===== config.mk =====
export PLATFORM = asap7
export DESIGN_NAME = dmem_arbiter_ctrl
export DESIGN_NICKNAME = d
export VERILOG_FILES = /design/src/rtl/dmem_arbiter_ctrl.sv
export SDC_FILE = /design/constraint.sdc
export NUM_CORES = 1
export LEC_CHECK = 0
export ABC_AREA = 1
export BUFFER_PORTS_ARGS = -buffer_cell BUFx2_ASAP7_75t_R
export CAP_MARGIN = 25
export CORE_ASPECT_RATIO = 2
export CORE_MARGIN = 1
export CORE_UTILIZATION = 49
export CORNER = BC
export DETAILED_ROUTE_END_ITERATION = 10
export PLACE_DENSITY_LB_ADDON = 0.05
export REMOVE_ABC_BUFFERS = 1
export SETUP_SLACK_MARGIN = 5.0
export SLEW_MARGIN = 20
export SYNTH_ARGS = -nofsm -noshare
export SYNTH_HDL_FRONTEND = slang
export SYNTH_SLANG_ARGS = --single-unit
export TNS_END_PERCENT = 5

===== constraint.sdc =====
# times in ps, capacitances in fF
create_clock -name clk -period 230 [get_ports clk]
set_input_delay 46 -clock clk [delete_from_list [all_inputs] [get_ports clk]]
set_output_delay 46 -clock clk [all_outputs]
set_load 0.5 [all_outputs]

===== src/rtl/dmem_arbiter_ctrl.sv =====
// Purpose : shares the single-port word RAM between the CPU load/store unit and a DMA/debug
//           port (round-robin), turning byte/half/word loads and stores into word accesses.
// Latency : accept at N -> load/word store rsp N+2, sub-word store (RMW) N+3, error N+1.
// Backpressure: one request in flight; req_ready only in IDLE; responses cannot be stalled.
//
// Ports:
//   clk, rst                 clock (rising edge), synchronous active-high reset
//   {cpu,dma}_req_*          valid/ready request: we, size (00 B, 01 H, 10 W, 11 illegal),
//                            unsigned (zero-extend loads), byte addr, right-aligned wdata
//   {cpu,dma}_rsp_*          one-cycle response pulse with rdata (loads only) and err
//   ram_we/ram_addr/ram_din  word RAM write enable, word-aligned byte address, write data
//   ram_dout                 RAM read data, combinational from ram_addr
//   stat_*                   grant/conflict counters, present only with DMEM_STATS_EN defined
//
// Optional feature macro: DMEM_STATS_EN
module dmem_arbiter_ctrl #(
  parameter int DEPTH = 256
) (
  input  logic        clk,
  input  logic        rst,
  input  logic        cpu_req_valid,
  output logic        cpu_req_ready,
  input  logic        cpu_req_we,
  input  logic [1:0]  cpu_req_size,
  input  logic        cpu_req_unsigned,
  input  logic [31:0] cpu_req_addr,
  input  logic [31:0] cpu_req_wdata,
  output logic        cpu_rsp_valid,
  output logic [31:0] cpu_rsp_rdata,
  output logic        cpu_rsp_err,
  input  logic        dma_req_valid,
  output logic        dma_req_ready,
  input  logic        dma_req_we,
  input  logic [1:0]  dma_req_size,
  input  logic        dma_req_unsigned,
  input  logic [31:0] dma_req_addr,
  input  logic [31:0] dma_req_wdata,
  output logic        dma_rsp_valid,
  output logic [31:0] dma_rsp_rdata,
  output logic        dma_rsp_err,
  output logic        ram_we,
  output logic [31:0] ram_addr,
  output logic [31:0] ram_din,
  input  logic [31:0] ram_dout
`ifdef DMEM_STATS_EN
  ,
  output logic [31:0] stat_cpu_grants,
  output logic [31:0] stat_dma_grants,
  output logic [31:0] stat_conflicts
`endif
);

  // Latched request, same layout for both ports.
  typedef struct packed {
    logic        we;
    logic [1:0]  size;
    logic        uns;
    logic [31:0] addr;
    logic [31:0] wdata;
  } req_t;

  localparam logic [1:0] S_IDLE   = 2'd0;
  localparam logic [1:0] S_ACCESS = 2'd1;
  localparam logic [1:0] S_RMW_WR = 2'd2;
  localparam logic [1:0] S_RESP   = 2'd3;

  localparam logic PORT_CPU = 1'b0;
  localparam logic PORT_DMA = 1'b1;

  localparam logic [1:0] SZ_BYTE = 2'b00;
  localparam logic [1:0] SZ_HALF = 2'b01;
  localparam logic [1:0] SZ_WORD = 2'b10;
  localparam logic [1:0] SZ_ILL  = 2'b11;

  localparam logic [31:0] DEPTH_W = 32'(DEPTH);

  logic [1:0]  state_q;
  logic        last_grant_q;
  logic        port_q;
  req_t        req_q;
  logic        err_q;
  logic [31:0] old_q;     // word read in ACCESS, merged with store data in RMW_WR
  logic [31:0] rdata_q;   // cleared at grant so stores and errors answer with 0

  logic        grant_vld;
  logic        grant_port;
  req_t        grant_req;
  logic        grant_bad;
  logic        rsp_vld;

  // Misaligned, out-of-range or illegal-size requests never touch the RAM.
  function automatic logic req_bad(input req_t r);
    logic bad;
    bad = (r.size == SZ_ILL)
       || ((r.size == SZ_HALF) && r.addr[0])
       || ((r.size == SZ_WORD) && (r.addr[1:0] != 2'b00))
       || ({2'b00, r.addr[31:2]} >= DEPTH_W);
    return bad;
  endfunction

  // Little-endian lane select followed by sign/zero extension.
  function automatic logic [31:0] load_extract(input req_t r, input logic [31:0] word);
    logic [31:0] lane;
    logic [31:0] v;
    lane = word >> {r.addr[1:0], 3'b000};
    case (r.size)
      SZ_BYTE: v = {{24{~r.uns & lane[7]}}, lane[7:0]};
      SZ_HALF: v = {{16{~r.uns & lane[15]}}, lane[15:0]};
      default: v = word;
    endcase
    return v;
  endfunction

  // Replace the addressed byte or halfword of the old word with the store data.
  function automatic logic [31:0] store_merge(input req_t r, input logic [31:0] old);
    logic [31:0] mask;
    logic [31:0] data;
    if (r.size == SZ_BYTE) begin
      mask = 32'h0000_00FF << {r.addr[1:0], 3'b000};
      data = {24'd0, r.wdata[7:0]} << {r.addr[1:0], 3'b000};
    end else begin
      mask = 32'h0000_FFFF << {r.addr[1:0], 3'b000};
      data = {16'd0, r.wdata[15:0]} << {r.addr[1:0], 3'b000};
    end
    return (old & ~mask) | (data & mask);
  endfunction

  // Round-robin: a lone requester always wins; on a tie the port that did not win last time goes.
  always_comb begin
    grant_vld = (state_q == S_IDLE) && !rst && (cpu_req_valid || dma_req_valid);
    if (cpu_req_valid && dma_req_valid) begin
      grant_port = ~last_grant_q;
    end else begin
      grant_port = dma_req_valid ? PORT_DMA : PORT_CPU;
    end
  end

  assign cpu_req_ready = grant_vld && (grant_port == PORT_CPU);
  assign dma_req_ready = grant_vld && (grant_port == PORT_DMA);

  assign grant_req = (grant_port == PORT_DMA)
                   ? {dma_req_we, dma_req_size, dma_req_unsigned, dma_req_addr, dma_req_wdata}
                   : {cpu_req_we, cpu_req_size, cpu_req_unsigned, cpu_req_addr, cpu_req_wdata};
  assign grant_bad = req_bad(grant_req);

  always_ff @(posedge clk) begin
    if (rst) begin
      state_q      <= S_IDLE;
      last_grant_q <= PORT_DMA;
      port_q       <= PORT_CPU;
      req_q        <= '0;
      err_q        <= 1'b0;
      old_q        <= '0;
      rdata_q      <= '0;
    end else begin
      case (state_q)
        S_IDLE: begin
          if (grant_vld) begin
            port_q       <= grant_port;
            last_grant_q <= grant_port;
            req_q        <= grant_req;
            err_q        <= grant_bad;
            rdata_q      <= '0;
            state_q      <= grant_bad ? S_RESP : S_ACCESS;
          end
        end
        S_ACCESS: begin
          if (!req_q.we) begin
            rdata_q <= load_extract(req_q, ram_dout);
            state_q <= S_RESP;
          end else if (req_q.size == SZ_WORD) begin
            state_q <= S_RESP;
          end else begin
            old_q   <= ram_dout;
            state_q <= S_RMW_WR;
          end
        end
        S_RMW_WR: begin
          state_q <= S_RESP;
        end
        default: begin
          state_q <= S_IDLE;
        end
      endcase
    end
  end

  // RAM side is driven purely from state; everything is forced low while rst is high so an
  // RMW interrupted by reset never completes its write.
  always_comb begin
    ram_we   = 1'b0;
    ram_addr = '0;
    ram_din  = '0;
    if (!rst) begin
      case (state_q)
        S_ACCESS: begin
          ram_addr = {req_q.addr[31:2], 2'b00};
          if (req_q.we && (req_q.size == SZ_WORD)) begin
            ram_we  = 1'b1;
            ram_din = req_q.wdata;
          end
        end
        S_RMW_WR: begin
          ram_addr = {req_q.addr[31:2], 2'b00};
          ram_we   = 1'b1;
          ram_din  = store_merge(req_q, old_q);
        end
        default: begin
        end
      endcase
    end
  end

  assign rsp_vld = !rst && (state_q == S_RESP);

  assign cpu_rsp_valid = rsp_vld && (port_q == PORT_CPU);
  assign cpu_rsp_rdata = cpu_rsp_valid ? rdata_q : '0;
  assign cpu_rsp_err   = cpu_rsp_valid && err_q;
  assign dma_rsp_valid = rsp_vld && (port_q == PORT_DMA);
  assign dma_rsp_rdata = dma_rsp_valid ? rdata_q : '0;
  assign dma_rsp_err   = dma_rsp_valid && err_q;

`ifdef DMEM_STATS_EN
  // Free-running 32-bit counters; wrap naturally.
  always_ff @(posedge clk) begin
    if (rst) begin
      stat_cpu_grants <= '0;
      stat_dma_grants <= '0;
      stat_conflicts  <= '0;
    end else begin
      if (cpu_req_ready) begin
        stat_cpu_grants <= stat_cpu_grants + 32'd1;
      end
      if (dma_req_ready) begin
        stat_dma_grants <= stat_dma_grants + 32'd1;
      end
      if ((state_q == S_IDLE) && cpu_req_valid && dma_req_valid) begin
        stat_conflicts <= stat_conflicts + 32'd1;
      end
    end
  end
`endif

endmodule


===== asap7_excerpts/config.mk =====
# Some lines of asap7/config.mk
# The design's config.mk overrides what is set with ?=.
export DONT_USE_CELLS          = *x1p*_ASAP7* *xp*_ASAP7*
export DONT_USE_CELLS          += SDF* ICG*
export IO_PLACER_H             ?= M4
export IO_PLACER_V             ?= M5
export MIN_ROUTING_LAYER       ?= M2
export MIN_CLK_ROUTING_LAYER   ?= M4
export MAX_ROUTING_LAYER       ?= M7

===== asap7_excerpts/tech.lef =====
# Some lines of asap7/lef/asap7_tech_1x_201209.lef
LAYER M2
  TYPE ROUTING ;
  DIRECTION HORIZONTAL ;
  WIDTH 0.018 ;
  PITCH 0.045 0.036 ;
END M2
LAYER M3
  TYPE ROUTING ;
  DIRECTION VERTICAL ;
  PITCH 0.036 ;
  WIDTH 0.018 ;
END M3
LAYER M4
  TYPE ROUTING ;
  DIRECTION HORIZONTAL ;
  PITCH 0.048 ;
  WIDTH 0.024 ;
END M4
LAYER M5
  TYPE ROUTING ;
  DIRECTION VERTICAL ;
  PITCH 0.048 ;
  WIDTH 0.024 ;
END M5
LAYER M6
  TYPE ROUTING ;
  DIRECTION HORIZONTAL ;
  PITCH 0.064 ;
  WIDTH 0.032 ;
END M6
LAYER M7
  TYPE ROUTING ;
  DIRECTION VERTICAL ;
  PITCH 0.064 ;
  WIDTH 0.032 ;
  TYPE ROUTING ;
  DIRECTION VERTICAL ;
END M7
# Some lines of asap7/lef/asap7sc7p5t_28_R_1x_220121a.lef
SITE asap7sc7p5t
  CLASS CORE ;
  SIZE 0.054 BY 0.270 ;
END asap7sc7p5t

===== asap7_excerpts/setRC.tcl =====
# Some lines of asap7/setRC.tcl
# Resistance in kohm and capacitance in fF, per um of wire. Final timing uses extracted values instead.
set_layer_rc -layer M2 -resistance 4.62311E-02 -capacitance 1.84542E-01
set_layer_rc -layer M3 -resistance 3.63251E-02 -capacitance 1.53955E-01
set_layer_rc -layer M4 -resistance 2.03083E-02 -capacitance 1.89434E-01
set_layer_rc -layer M5 -resistance 1.93005E-02 -capacitance 1.71593E-01
set_layer_rc -layer M6 -resistance 1.18619E-02 -capacitance 1.76146E-01
set_layer_rc -layer M7 -resistance 1.25311E-02 -capacitance 1.47030E-01
set_wire_rc -signal -resistance 3.23151E-02 -capacitance 1.73323E-01
set_wire_rc -clock -resistance 5.13971E-02 -capacitance 1.44549E-01

===== asap7_excerpts/cells.lib =====
/* An excerpt, not the whole library; the values are those that the flow read. Cells: for some kinds
   of gate, the type with the most instances after synthesis (run 1). It also covers part of the
   worst setup path after synthesis (run 1). Delay tables are given for some arcs of that path, cut
   to the rows and columns near its slews and loads. Of an arc's conditions, only those that set its
   delay on the path are kept. Units and nominal conditions, the same in each file, are given once.
   Other cells, attributes and tables are omitted. */
/* asap7/lib/NLDM/asap7sc7p5t_AO_RVT_FF_nldm_211120.lib.gz */
library (asap7sc7p5t_AO_RVT_FF_nldm_211120) {
  delay_model : table_lookup;
  capacitive_load_unit (1,ff);
  leakage_power_unit : "1pW";
  time_unit : "1ps";
  voltage_unit : "1V";
  input_threshold_pct_fall : 50;
  input_threshold_pct_rise : 50;
  nom_temperature : 0;
  nom_voltage : 0.77;
  output_threshold_pct_fall : 50;
  output_threshold_pct_rise : 50;
  slew_lower_threshold_pct_fall : 10;
  slew_lower_threshold_pct_rise : 10;
  slew_upper_threshold_pct_fall : 90;
  slew_upper_threshold_pct_rise : 90;
  operating_conditions (PVT_0P77V_0C) {
    process : 1;
    temperature : 0;
    voltage : 0.77;
  }
  lu_table_template (delay_template_7x7_x1) {
    variable_1 : input_net_transition;
    variable_2 : total_output_net_capacitance;
  }
  cell (AO21x1_ASAP7_75t_R) {
    area : 0.08748;
    pin (Y) {
      direction : output;
      function : "(A1 * A2) + (B)";
      max_capacitance : 46.08;
      timing () {
        related_pin : "A1";
        timing_sense : positive_unate;
        timing_type : combinational;
        cell_fall (delay_template_7x7_x1) {
          index_1 ("20, 40");
          index_2 ("0.72, 1.44, 2.88");
          values ( \
            "18.6259, 20.8265, 24.6215", \
            "22.8343, 25.0844, 28.9883" \
          );
        }
      }
    }
    pin (A1) {
      direction : input;
      capacitance : 0.620008;
      rise_capacitance : 0.620008;
      fall_capacitance : 0.611597;
    }
    pin (A2) {
      direction : input;
      capacitance : 0.634173;
      rise_capacitance : 0.634173;
      fall_capacitance : 0.634001;
    }
    pin (B) {
      direction : input;
      capacitance : 0.634463;
      rise_capacitance : 0.626818;
      fall_capacitance : 0.634463;
    }
  }
  cell (AO32x1_ASAP7_75t_R) {
    area : 0.11664;
    pin (Y) {
      direction : output;
      function : "(A1 * A2 * A3) + (B1 * B2)";
      max_capacitance : 46.08;
      timing () {
        related_pin : "A2";
        timing_sense : positive_unate;
        timing_type : combinational;
        when : "(A1 * A3 * B1 * !B2)";
        cell_fall (delay_template_7x7_x1) {
          index_1 ("5, 10, 20");
          index_2 ("0.72, 1.44");
          values ( \
            "20.2424, 22.6815", \
            "21.3967, 23.839", \
            "23.6934, 26.1286" \
          );
        }
      }
    }
    pin (A1) {
      direction : input;
      capacitance : 0.555933;
      rise_capacitance : 0.551033;
      fall_capacitance : 0.555933;
    }
    pin (A2) {
      direction : input;
      capacitance : 0.469737;
      rise_capacitance : 0.469737;
      fall_capacitance : 0.466388;
    }
    pin (A3) {
      direction : input;
      capacitance : 0.517448;
      rise_capacitance : 0.517448;
      fall_capacitance : 0.513832;
    }
    pin (B1) {
      direction : input;
      capacitance : 0.485909;
      rise_capacitance : 0.485159;
      fall_capacitance : 0.485909;
    }
    pin (B2) {
      direction : input;
      capacitance : 0.443089;
      rise_capacitance : 0.443089;
      fall_capacitance : 0.437955;
    }
  }
}
/* asap7/lib/NLDM/asap7sc7p5t_INVBUF_RVT_FF_nldm_220122.lib.gz */
library (asap7sc7p5t_INVBUF_RVT_FF_nldm_211120) {
  lu_table_template (delay_template_7x7_x1) {
    variable_1 : input_net_transition;
    variable_2 : total_output_net_capacitance;
  }
  cell (BUFx3_ASAP7_75t_R) {
    area : 0.08748;
    pin (Y) {
      direction : output;
      function : "A";
      max_capacitance : 92.16;
      timing () {
        related_pin : "A";
        timing_sense : positive_unate;
        timing_type : combinational;
        cell_fall (delay_template_7x7_x1) {
          index_1 ("5, 10");
          index_2 ("5.76, 11.52, 23.04");
          values ( \
            "16.5021, 21.2998, 30.376", \
            "18.1104, 22.91, 31.9999" \
          );
        }
      }
    }
    pin (A) {
      direction : input;
      capacitance : 0.693513;
      rise_capacitance : 0.693366;
      fall_capacitance : 0.693513;
    }
  }
  cell (INVx1_ASAP7_75t_R) {
    area : 0.04374;
    leakage_power () {
      value : 32.6162;
    }
    pin (Y) {
      direction : output;
      function : "!A";
      max_capacitance : 46.08;
    }
    pin (A) {
      direction : input;
      capacitance : 0.683716;
      rise_capacitance : 0.683678;
      fall_capacitance : 0.683716;
    }
  }
  cell (INVx2_ASAP7_75t_R) {
    area : 0.05832;
    pin (Y) {
      direction : output;
      function : "!A";
      max_capacitance : 92.16;
      timing () {
        related_pin : "A";
        timing_sense : negative_unate;
        timing_type : combinational;
        cell_rise (delay_template_7x7_x1) {
          index_1 ("10, 20");
          index_2 ("5.76, 11.52");
          values ( \
            "12.3304, 19.9639", \
            "15.8389, 23.4689" \
          );
        }
      }
    }
    pin (A) {
      direction : input;
      capacitance : 1.32045;
      rise_capacitance : 1.31949;
      fall_capacitance : 1.32045;
    }
  }
}
/* asap7/lib/NLDM/asap7sc7p5t_SIMPLE_RVT_FF_nldm_211120.lib.gz */
library (asap7sc7p5t_SIMPLE_RVT_FF_nldm_250407) {
  lu_table_template (delay_template_7x7) {
    variable_1 : input_net_transition;
    variable_2 : total_output_net_capacitance;
  }
  cell (AND2x2_ASAP7_75t_R) {
    area : 0.08748;
    pin (Y) {
      direction : output;
      function : "(A * B)";
      max_capacitance : 92.16;
      timing () {
        related_pin : "A";
        timing_sense : positive_unate;
        timing_type : combinational;
        cell_fall (delay_template_7x7) {
          index_1 ("5, 10, 20");
          index_2 ("1.44, 2.88, 5.76");
          values ( \
            "14.7889, 17.0451, 20.8803", \
            "16.4898, 18.7461, 22.5859", \
            "19.8157, 22.0731, 25.917" \
          );
        }
      }
    }
    pin (A) {
      direction : input;
      capacitance : 0.565527;
      rise_capacitance : 0.565527;
      fall_capacitance : 0.554236;
    }
    pin (B) {
      direction : input;
      capacitance : 0.577011;
      rise_capacitance : 0.576139;
      fall_capacitance : 0.577011;
    }
  }
  cell (NAND2x1_ASAP7_75t_R) {
    area : 0.08748;
    cell_leakage_power : 73.0228;
    leakage_power () {
      value : 73.0228;
    }
    pin (Y) {
      direction : output;
      function : "(!A) + (!B)";
      max_capacitance : 46.08;
      timing () {
        related_pin : "B";
        timing_sense : negative_unate;
        timing_type : combinational;
        cell_rise (delay_template_7x7) {
          index_1 ("20, 40");
          index_2 ("1.44, 2.88, 5.76");
          values ( \
            "12.84, 17.2648, 25.0184", \
            "16.99, 22.7989, 31.8865" \
          );
        }
      }
    }
    pin (A) {
      direction : input;
      capacitance : 1.07898;
      rise_capacitance : 1.07898;
      fall_capacitance : 1.04531;
    }
    pin (B) {
      direction : input;
      capacitance : 1.08055;
      rise_capacitance : 1.07894;
      fall_capacitance : 1.08055;
    }
  }
}
/* asap7/lib/NLDM/asap7sc7p5t_SEQ_RVT_FF_nldm_220123.lib */
library (asap7sc7p5t_SEQ_RVT_FF_nldm_220123) {
  lu_table_template (delay_template_7x7) {
    variable_1 : input_net_transition;
    variable_2 : total_output_net_capacitance;
  }
  cell (DFFHQNx1_ASAP7_75t_R) {
    area : 0.2916;
    leakage_power () {
      value : 150.698;
    }
    pin (QN) {
      direction : output;
      function : "IQN";
      max_capacitance : 46.08;
      timing () {
        related_pin : "CLK";
        timing_sense : non_unate;
        timing_type : rising_edge;
        cell_fall (delay_template_7x7) {
          index_1 ("5, 10");
          index_2 ("2.88, 5.76, 11.52");
          values ( \
            "41.5655, 50.4255, 65.2031", \
            "43.095, 51.954, 66.7169" \
          );
        }
      }
    }
    pin (CLK) {
      direction : input;
      capacitance : 0.52201;
      rise_capacitance : 0.517449;
      fall_capacitance : 0.52201;
    }
    pin (D) {
      direction : input;
      capacitance : 0.62135;
      rise_capacitance : 0.62135;
      fall_capacitance : 0.619256;
    }
    ff (IQN,IQNN) {
      clocked_on : "CLK";
      next_state : "!D";
    }
  }
}

Cells and area after synthesis (run 1), for the excerpt's cell types
- instances and area (library cell ; number ; area of all instances (sq um)):
    NAND2x1 ; 205 ; 17.933
    DFFHQNx1 ; 137 ; 39.949
    INVx1 ; 133 ; 5.817
    AND2x2 ; 96 ; 8.398
    AO21x1 ; 44 ; 3.849
    AO32x1 ; 35 ; 4.082
    BUFx3 ; 12 ; 1.050
    INVx2 ; 6 ; 0.350
    types not in the excerpt (19) ; 481 ; 50.039
    total ; 1149 ; 131.468

Slew, load and delay along the worst setup path after synthesis (run 1)
Ideal clock, no wire load.
- path kind: reg2out
- launch clock arrival: 0.0 ps
- arc by arc (library cell ; arc ; edges ; slew at the input (ps) ; fanout ; load (fF) ; arc delay (ps)):
    DFFHQNx1 ; CLK -> QN ; rise -> fall ; 0.0 ; 4 ; 3.79 ; 42.8
    NAND2x1 ; B -> Y ; fall -> rise ; 29.0 ; 9 ; 5.61 ; 27.7
    INVx1 ; A -> Y ; rise -> fall ; 40.6 ; 3 ; 2.60 ; 17.7
    AO21x1 ; A1 -> Y ; fall -> fall ; 21.8 ; 1 ; 0.69 ; 18.9
    BUFx3 ; A -> Y ; fall -> fall ; 7.7 ; 9 ; 9.96 ; 20.9
    INVx2 ; A -> Y ; fall -> rise ; 19.5 ; 8 ; 8.63 ; 19.5
    NAND2x1 ; A -> Y ; rise -> fall ; 28.8 ; 1 ; 0.47 ; 7.4
    AO32x1 ; A2 -> Y ; fall -> fall ; 8.1 ; 1 ; 0.55 ; 20.4
    AND2x2 ; A -> Y ; fall -> fall ; 8.0 ; 1 ; 0.50 ; 14.3
- arrival time: 189.7 ps
- data required time: 184.0 ps
- slack: -5.7 ps

==> impl_metrics.json, run 1 <==
{
  "ctsRootBufferMaster": "BUFx8",
  "drtAntennaViolNets": 0,
  "rows": 85,
  "relSlewSlack": 0.749,
  "crit_slowest_cell": "DFFHQNx1",
  "drcViolationCount": 0,
  "wl_m3_um": 1830,
  "synth.avg_cell_area_um2": 0.114,
  "synth_cell_types": 27,
  "cpPeakStageDelay_ps": 48,
  "period_minus_slack_ps": 283,
  "io_pins": 307,
  "cts_htree_levels": 4,
  "path_buf_inv": 3,
  "wire_per_inst_um": 2.20,
  "finalClockSkew_ps": 4.40,
  "worstSetupPathType": "reg -> out",
  "pwr_density_cell_nw_per_um2": 28400,
  "synth_seq_cells": 137,
  "final-seq-area_um2": 40.0,
  "hold_class": "in -> reg",
  "clock-sinks": 137,
  "r2r_cells": 9,
  "maxCapViolations": 0,
  "grt_pass1_wl_um": 5480,
  "drive_gt1_frac": 0.435,
  "violations": "setup timing",
  "arrival_ps": 237,
  "tightest_slew_ps": 80.4,
  "initial_core_util": 0.496,
  "grt_usage": 0.130,
  "worst-path-stages": 8,
  "dp_slack_ps": 0.510,
  "ys_async_sr_fraction": 0,
  "outcome": "complete, but fails checks",
  "finalHoldViolations": 0,
  "core_area_um2": 265,
  "netlist_area_um2": 131,
  "drt-initial-drc-count": 176,
  "path_cells": "NAND2x2 > INVx2 > AO21x2 > BUFx6f > NAND2x2 > AO32x1 > AND2x2 > BUFx3",
  "crit_family": "flip-flops",
  "fin_ws_ps": -53.3,
  "placed_area_um2": 160,
  "r2r_slack_ps": 5,
  "rsz0062_at_grt": "true",
  "io_buffers": 304,
  "slew_viol_final": 0,
  "multi_input_area_um2": 78.9,
  "clkSlewWorstSetupHoldPaths_ps": 11,
  "cts_buffer_depth": 2,
  "place_hpwl_um": 2940,
  "clock_latency_ps": 60,
  "cp-endpoint": "ram_din[28]",
  "crit_path_frequent_cell": "NAND2x2",
  "startpoint": "req_q[65]$_SDFFE_PP0P_",
  "cts_tree": "done",
  "n_antenna_cell": 0,
  "post_drt_via_cell_ratio": 6.60,
  "setup_viol": 133,
  "cts_hold_buf": 0,
  "r2r-start": "req_q[32]$_SDFFE_PP0P_",
  "overflow": 0,
  "fin_area_um2": 172,
  "grt_max_degree": 38,
  "synthFlopType": "DFFHQNx1",
  "fill_cells": 1590,
  "drt-m2-wl_um": 1120,
  "syn_to_final_growth_pct": 31.0,
  "dieWidth_um": 13.6,
  "yosysWarningCount": 1,
  "synth-seq-area-share": 0.304,
  "holdWs_ps": 2.94,
  "synthCells": 1149,
  "dr.pass1.iters": 4,
  "power_leakage_uw": 0.115,
  "crit_fanout": 8,
  "crit_path_end_kind": "primary output",
  "dieArea_um2": 342,
  "fmax_mhz": 3530,
  "die_h_um": 25.2,
  "routed_wl_um": 3640,
  "critPathLaunchType": "flop",
  "reg2reg_to": "rdata_q[13]$_SDFFE_PP0P_",
  "ir_worst_vdd_v": 0.0107,
  "first_global_vias": 10500,
  "cts_made_buffers": 17,
  "nets": 1647,
  "timing.final.crit_share": 1.23,
  "post-route-util": 0.650,
  "m4_wirelength_um": 447,
  "num_vias": 10900,
  "gp_congestion": 0.600,
  "critPathRequiredTime_ps": 184,
  "finalPower_uw": 4890
}
registers in the layout, summed over array words and instances (netlist names):
| register | cells |
|---|---|
| last_grant_q | 1 |
| req_q | 68 |
| port_q | 1 |
| state_q | 2 |
| old_q | 32 |
| rdata_q | 32 |
| err_q | 1 |
worst min path at each step:
stage | start | to | slack, ps | cells past startpoint
6_report | dma_req_addr[22] | req_q[54]$_SDFFE_PP0P_ | 3 | 3
5_1_grt | dma_req_addr[22] | req_q[54]$_SDFFE_PP0P_ | 1 | 3
4_1_cts | dma_req_addr[22] | req_q[54]$_SDFFE_PP0P_ | 0.5 | 3
3_5_place_dp | req_q[55]$_SDFFE_PP0P_ | req_q[55]$_SDFFE_PP0P_ | 36 | 1
3_3_place_gp | req_q[56]$_SDFFE_PP0P_ | req_q[56]$_SDFFE_PP0P_ | 36 | 1
2_1_floorplan | req_q[54]$_SDFFE_PP0P_ | req_q[54]$_SDFFE_PP0P_ | 35 | 1
through the flow:
stage               TNS [ps]  instances
finish                 -5048       1658
global route           -6122       1658
CTS                    -4543       1649
detailed placement         0       1608
global placement           0       1608
floorplan             -32891       1058
synthesized netlist by cell type, types with 33 or more instances:
cell type / instances / area share
NAND2x1: 205 / 0.14
DFFHQNx1: 137 / 0.30
INVx1: 133 / 0.044
AND2x2: 96 / 0.064
NOR2x1: 78 / 0.052
BUFx2: 76 / 0.042
OA21x2: 60 / 0.047
AO22x1: 55 / 0.055
OAI21x1: 50 / 0.044
AOI21x1: 46 / 0.041
AND3x1: 45 / 0.030
AO21x1: 44 / 0.029
AO32x1: 35 / 0.031
OA211x2: 33 / 0.029
routing by layer:
metal / GRT usage / vias up / share of wire
M1: - / 4463 / -
M3: 0.271 / 673 / 0.50
M7: 0 / - / 0
M2: 0.230 / 5643 / 0.31
M5: 0.0643 / 2 / 0.067
M6: 0 / 0 / 0
M4: 0.0686 / 155 / 0.12
placed cells by master, fill, tap and decap left out, drive strengths merged, types with 2 or more instances in the layout:
master / n
AND2: 96
AND3: 45
AO21: 44
AO22: 55
AO32: 35
AOI21: 46
AOI221: 7
BUF: 421
DFFHQN: 137
INV: 148
NAND2: 205
NOR2: 82
OA21: 60
OA211: 33
OAI21: 50
OAI22: 10
OR4: 9
TIELO: 2
cell type report:
type | instances | share of cell area
clock buffers | 24 | 0.0474
clock inverters | 8 | 0.00635
inverters | 140 | 0.0371
multi-input cells | 779 | 0.458
flip-flops and latches | 137 | 0.232
well taps | 170 | 0.0288
tie cells | 2 | 0.000508
repair buffers | 397 | 0.189
repair inverters | 1 | 0.000508
power by group:
group,total (uW),switching [uW],internal (uW)
Combinational,2010,1190,827
Sequential,1320,105,1220
Clock,1560,491,1070
tightest hold or removal path, stage by stage:
cell	delay [ps]
BUFx2	11
OAI21x1	11
OAI22x1	6
kinds of logic (layout without fill, tap and decap cells):
group                  Yosys count  in the layout  synth area share
AOI/OAI and AO/OA              341            341             0.299
buffers and inverters          232            570             0.102
DFF                            137            137             0.304
other                            1              2          0.000333
and+or+nand+nor                438            438             0.295
timing repair:
action / CTS / global route
gates resized for setup: 50 / 9
cloned: 1 / 2
pin swaps: 7 / 7
setup endpoints to repair: 133 / 150
setup buffers: 8 / 7
Note: power is estimated with default switching activity, not from simulation.
==> run 2: changes to the inputs <==
--- a/config.mk
+++ b/config.mk
@@ -10,12 +10,12 @@
 export CAP_MARGIN = 25
 export CORE_ASPECT_RATIO = 2
 export CORE_MARGIN = 1
-export CORE_UTILIZATION = 49
+export CORE_UTILIZATION = 29
 export CORNER = BC
 export DETAILED_ROUTE_END_ITERATION = 10
 export PLACE_DENSITY_LB_ADDON = 0.05
 export REMOVE_ABC_BUFFERS = 1
-export SETUP_SLACK_MARGIN = 5.0
+export SKIP_CTS_REPAIR_TIMING = 1
 export SLEW_MARGIN = 20
 export SYNTH_ARGS = -nofsm -noshare
 export SYNTH_HDL_FRONTEND = slang
==> impl_metrics.json, run 2 (same netlist as run 1, synthesis figures left out) <==
{
  "outcome": "complete, but fails checks",
  "violations": "setup timing",
  "arrival_ps": 236,
  "pwr_density_cell_nw_per_um2": 27400,
  "drive_gt1_frac": 0.430,
  "routed_wl_um": 4200,
  "power_leakage_uw": 0.112,
  "crit_fanout": 8,
  "setup_viol": 133,
  "cts_buffer_depth": 2,
  "io_pins": 307,
  "drtAntennaViolNets": 0,
  "finalHoldViolations": 0,
  "hold_path_depth": 2,
  "cts_htree_levels": 4,
  "clock_latency_ps": 59,
  "crit_path_end_kind": "primary output",
  "io_buffers": 304,
  "dpl.cell_count": 1662,
  "syn_to_final_growth_pct": 30.4,
  "top_regs": "req_q: 68 flops, old_q: 32 flops, rdata_q: 32 flops",
  "largest_register": "req_q",
  "n_antenna_cell": 0,
  "fmax_mhz": 3540,
  "fill_cells": 2452,
  "r2r_cells": 10,
  "overflow": 0,
  "period_minus_slack_ps": 282,
  "critPathLaunchType": "flop",
  "grt_usage": 0.0925,
  "dr.pass1.iters": 4,
  "maxCapViolations": 0,
  "finalClockSkew_ps": 3.76,
  "drt-initial-drc-count": 159,
  "initial_core_util": 0.292,
  "ctsRootBufferMaster": "BUFx8",
  "grt_pass1_wl_um": 6130,
  "fin_ws_ps": -52.2,
  "rows": 111,
  "nets": 1641,
  "rsz0062_at_grt": "true",
  "num_vias": 10900,
  "grt_max_degree": 44,
  "dieWidth_um": 17.1,
  "ir_worst_vdd_v": 0.00852,
  "cts_tree": "done",
  "clock-sinks": 137,
  "layout_commonest_cell": "BUFx2",
  "clkSlewWorstSetupHoldPaths_ps": 10,
  "slew_viol_final": 0,
  "relSlewSlack": 0.644,
  "wire_per_inst_um": 2.46,
  "gp_congestion": 0.565,
  "post_drt_via_cell_ratio": 6.38,
  "place_hpwl_um": 3390,
  "hold_class": "in -> reg",
  "timing.final.crit_share": 1.23,
  "critPathRequiredTime_ps": 184,
  "tightest_slew_ps": 114,
  "worstSetupPathType": "reg -> out",
  "startpoint": "req_q[65]$_SDFFE_PP0P_",
  "drcViolationCount": 0,
  "largest_reg_flops": 68,
  "first_global_vias": 10200,
  "min_from": "ram_dout[28]",
  "cts_made_buffers": 17,
  "r2r-start": "req_q[32]$_SDFFE_PP0P_",
  "dieArea_um2": 548,
  "finalPower_uw": 4700,
  "die_h_um": 32.1,
  "finalNonFillerCells": 1704,
  "final_cell_mix": "BUFx2, NAND2x1, DFFHQNx1, INVx1, AND2x2",
  "core_area_um2": 450
}
-- run 2: changes by cell type in the layout (fill, tap and decap cells not counted), sizes merged --
cell,change
INV,-6
BUF,+1
CKINVDC,-1
-- run 2: layout make-up --
type	count	area [um^2]	share of cell area
Multi-Input combinational cell	779	78.7	0.459
Sequential cell	137	40.0	0.233
Timing Repair Buffer	392	32.1	0.188
Clock buffer	30	7.55	0.0441
Tap cell	222	6.47	0.0378
Inverter	140	6.36	0.0371
Clock inverter	2	0.146	0.000851
Tie cell	2	0.0875	0.000510
-- run 2: final timing paths --
| kind | endpoint | slack (ps) |
|---|---|---|
| max | ram_din[27] | -52 |
| max reg2reg | rdata_q[27]$_SDFFE_PP0P_ | 10 |
| min reg2reg | req_q[54]$_SDFFE_PP0P_ | 36 |
| min | old_q[28]$_SDFFE_PP0P_ | 7 |
-- run 2: stage by stage --
step | TNS (ps) | worst slack, ps | hold slack (ps) | cell area [um^2] | util
after floorplan | -32891 | -198 | 34.7 | 124 | -
after global placement | 0 | 2.58 | 35.4 | 161 | 0.359
after detailed placement | 0 | 2.44 | 35.5 | 161 | 0.359
after CTS | -5992 | -63.3 | 2.37 | 169 | 0.376
after global routing | -6058 | -60.8 | 3.41 | 171 | 0.381
final | -4977 | -52.2 | 6.52 | 171 | 0.381
-- run 2: metal layers --
| layer | global-route usage | vias to the layer above | wire (um) |
|---|---|---|---|
| M1 | - | 4451 | - |
| M2 | 0.181 | 5767 | 1480 |
| M3 | 0.197 | 537 | 2170 |
| M4 | 0.0468 | 118 | 424 |
| M5 | 0.0247 | 0 | 126 |
| M6 | 0 | 0 | 0 |
| M7 | 0 | - | 0 |
-- run 2: critical path: stages, from the launching register on --
cell and delay, ps:
DFFHQNx1 44, NAND2x1 21, INVx2 9, AO21x2 23
BUFx6f 18, NAND2x1 10, AO32x1 19, AND2x2 14
BUFx2 13
-- run 2: power breakdown --
group | switching (uW) | total [uW] | internal (uW)
Clock | 432 | 1360 | 924
Sequential | 101 | 1320 | 1220
Combinational | 1210 | 2030 | 821
Total | 1740 | 4700 | 2960
==> run 3: changes to the inputs <==
==> constraint.sdc (replaced) <==
# times in ps, capacitances in fF
create_clock -name clk -period 230 [get_ports clk]
set_input_delay 46 -clock clk [delete_from_list [all_inputs] [get_ports clk]]
set_output_delay 46 -clock clk [all_outputs]
set_load 5 [all_outputs]
==> impl_metrics.json, run 3 (same netlist as run 1, synthesis figures left out) <==
{
  "outcome": "complete, but fails checks",
  "violations": "setup timing",
  "r2r_slack_ps": 3,
  "post_drt_via_cell_ratio": 6.22,
  "timing.final.crit_share": 1.27,
  "cts_htree_levels": 4,
  "hold_class": "in -> reg",
  "top_regs": "req_q: 68 flops, old_q: 32 flops, rdata_q: 32 flops",
  "initial_core_util": 0.292,
  "reg2reg_to": "rdata_q[20]$_SDFFE_PP0P_",
  "grt_max_degree": 58,
  "fin_ws_ps": -62.9,
  "finalHoldViolations": 0,
  "num_vias": 10600,
  "grt_usage": 0.0908,
  "clock-sinks": 137,
  "placed_area_um2": 162,
  "finalClockSkew_ps": 7.94,
  "p_sw_frac": 0.377,
  "layout_commonest_cell": "BUFx2",
  "power_leakage_uw": 0.117,
  "ir_worst_vdd_v": 0.00915,
  "power_switching_uw": 1800,
  "arrival_ps": 247,
  "wire_per_inst_um": 2.40,
  "pwr_density_cell_nw_per_um2": 27500,
  "period_minus_slack_ps": 293,
  "grt_pass1_wl_um": 6030,
  "rsz0062_at_grt": "true",
  "drcViolationCount": 0,
  "crit_path_end_kind": "primary output",
  "hold_path_depth": 2,
  "critPathLaunchType": "flop",
  "setup_tns_ps": -5822,
  "worstHoldEndpoint": "old_q[26]$_SDFFE_PP0P_",
  "worstSetupPathType": "reg -> out",
  "dieArea_um2": 548,
  "clock_latency_ps": 63,
  "post-route-util": 0.387,
  "crit_fanout": 8,
  "rows": 111,
  "dp_slack_ps": -8.32,
  "overflow": 0,
  "syn_to_final_growth_pct": 32.6,
  "drtAntennaViolNets": 0,
  "setup_viol": 133,
  "drive_gt1_frac": 0.433,
  "cts_made_buffers": 17,
  "seqPwrFrac": 0.277,
  "drt-initial-drc-count": 122,
  "dr.pass1.iters": 4,
  "gp_congestion": 0.554,
  "min_from": "ram_dout[26]",
  "power.internal_uw": 2980,
  "first_global_vias": 10400,
  "cts_buffer_depth": 2,
  "routed_wl_um": 4110,
  "combPwrFrac": 0.445,
  "core_area_um2": 450,
  "fin_area_um2": 174,
  "nets": 1647,
  "ctsRootBufferMaster": "BUFx8",
  "maxCapViolations": 0,
  "tightest_slew_ps": 130,
  "final_cell_mix": "BUFx2, NAND2x1, DFFHQNx1, INVx1, BUFx3",
  "r2r_cells": 11,
  "largest_register": "req_q",
  "relSlewSlack": 0.594,
  "place_hpwl_um": 3370,
  "dieWidth_um": 17.1,
  "io_buffers": 304,
  "critPathRequiredTime_ps": 184,
  "slew_viol_final": 0,
  "cts_tree": "done",
  "io_pins": 307,
  "r2r-start": "req_q[32]$_SDFFE_PP0P_",
  "n_antenna_cell": 0,
  "clkPwrFrac": 0.278,
  "fmax_mhz": 3410,
  "clkSlewWorstSetupHoldPaths_ps": 11,
  "largest_reg_flops": 68,
  "die_h_um": 32.1
}
## run 3: routing by layer
| metal | vias up | GRT usage | routed length [um] |
|---|---|---|---|
| M1 | 4463 | - | - |
| M2 | 5546 | 0.175 | 1440 |
| M3 | 514 | 0.193 | 2120 |
| M4 | 113 | 0.0496 | 429 |
| M5 | 0 | 0.0240 | 116 |
| M6 | 0 | 0 | 0 |
| M7 | - | 0 | 0 |
## run 3: metrics by stage
step                      std cells  hold WS, ps  total power [uW]
final                          1710         3.96              4790
after global routing           1710         1.46              4940
after CTS                      1701         1.94              4740
after detailed placement       1669         35.6              3410
after global placement         1669         35.6              3400
after floorplan                1058         34.7              2790
## run 3: power groups by stage
stage | combinational [uW] | clock [uW] | sequential, uW
5_1_grt | 2230 | 1380 | 1330
2_1_floorplan | 1420 | 0 | 1380
6_report | 2130 | 1330 | 1320
4_1_cts | 2070 | 1350 | 1320
3_3_place_gp | 2060 | 0 | 1350
3_5_place_dp | 2060 | 0 | 1350
## run 3: how the worst max path moves through the flow
stage                           startpoint           end  slack (ps)  depth (start not counted)
global route        req_q[65]$_SDFFE_PP0P_   ram_din[29]         -69                          8
CTS                 req_q[32]$_SDFFE_PP0P_   ram_din[22]         -75                          8
global placement    req_q[32]$_SDFFE_PP0P_   ram_din[22]          -7                          8
detailed placement  req_q[32]$_SDFFE_PP0P_   ram_din[22]          -8                          7
finish              req_q[65]$_SDFFE_PP0P_   ram_din[16]         -63                          8
floorplan                              rst  ram_addr[10]        -231                          3
## run 3: area by class of cell
cell class              count  area [um^2]
tie cells                   2       0.0875
multi-input cells         779         78.6
well taps                 222         6.47
flip-flops and latches    137         40.0
clock inverters             3        0.219
fillers                  2417          276
repair buffers            398         35.3
clock buffers              29         7.32
inverters                 140         6.39
## run 3: critical path, stage by stage, from the launching register on
cell and delay (ps):
DFFHQNx1 45, NAND2x1 22, BUFx6f 19, AO21x1 16, BUFx3 18, NOR2x1 9, OA21x2 18, OA21x2 18
BUFx6f 14
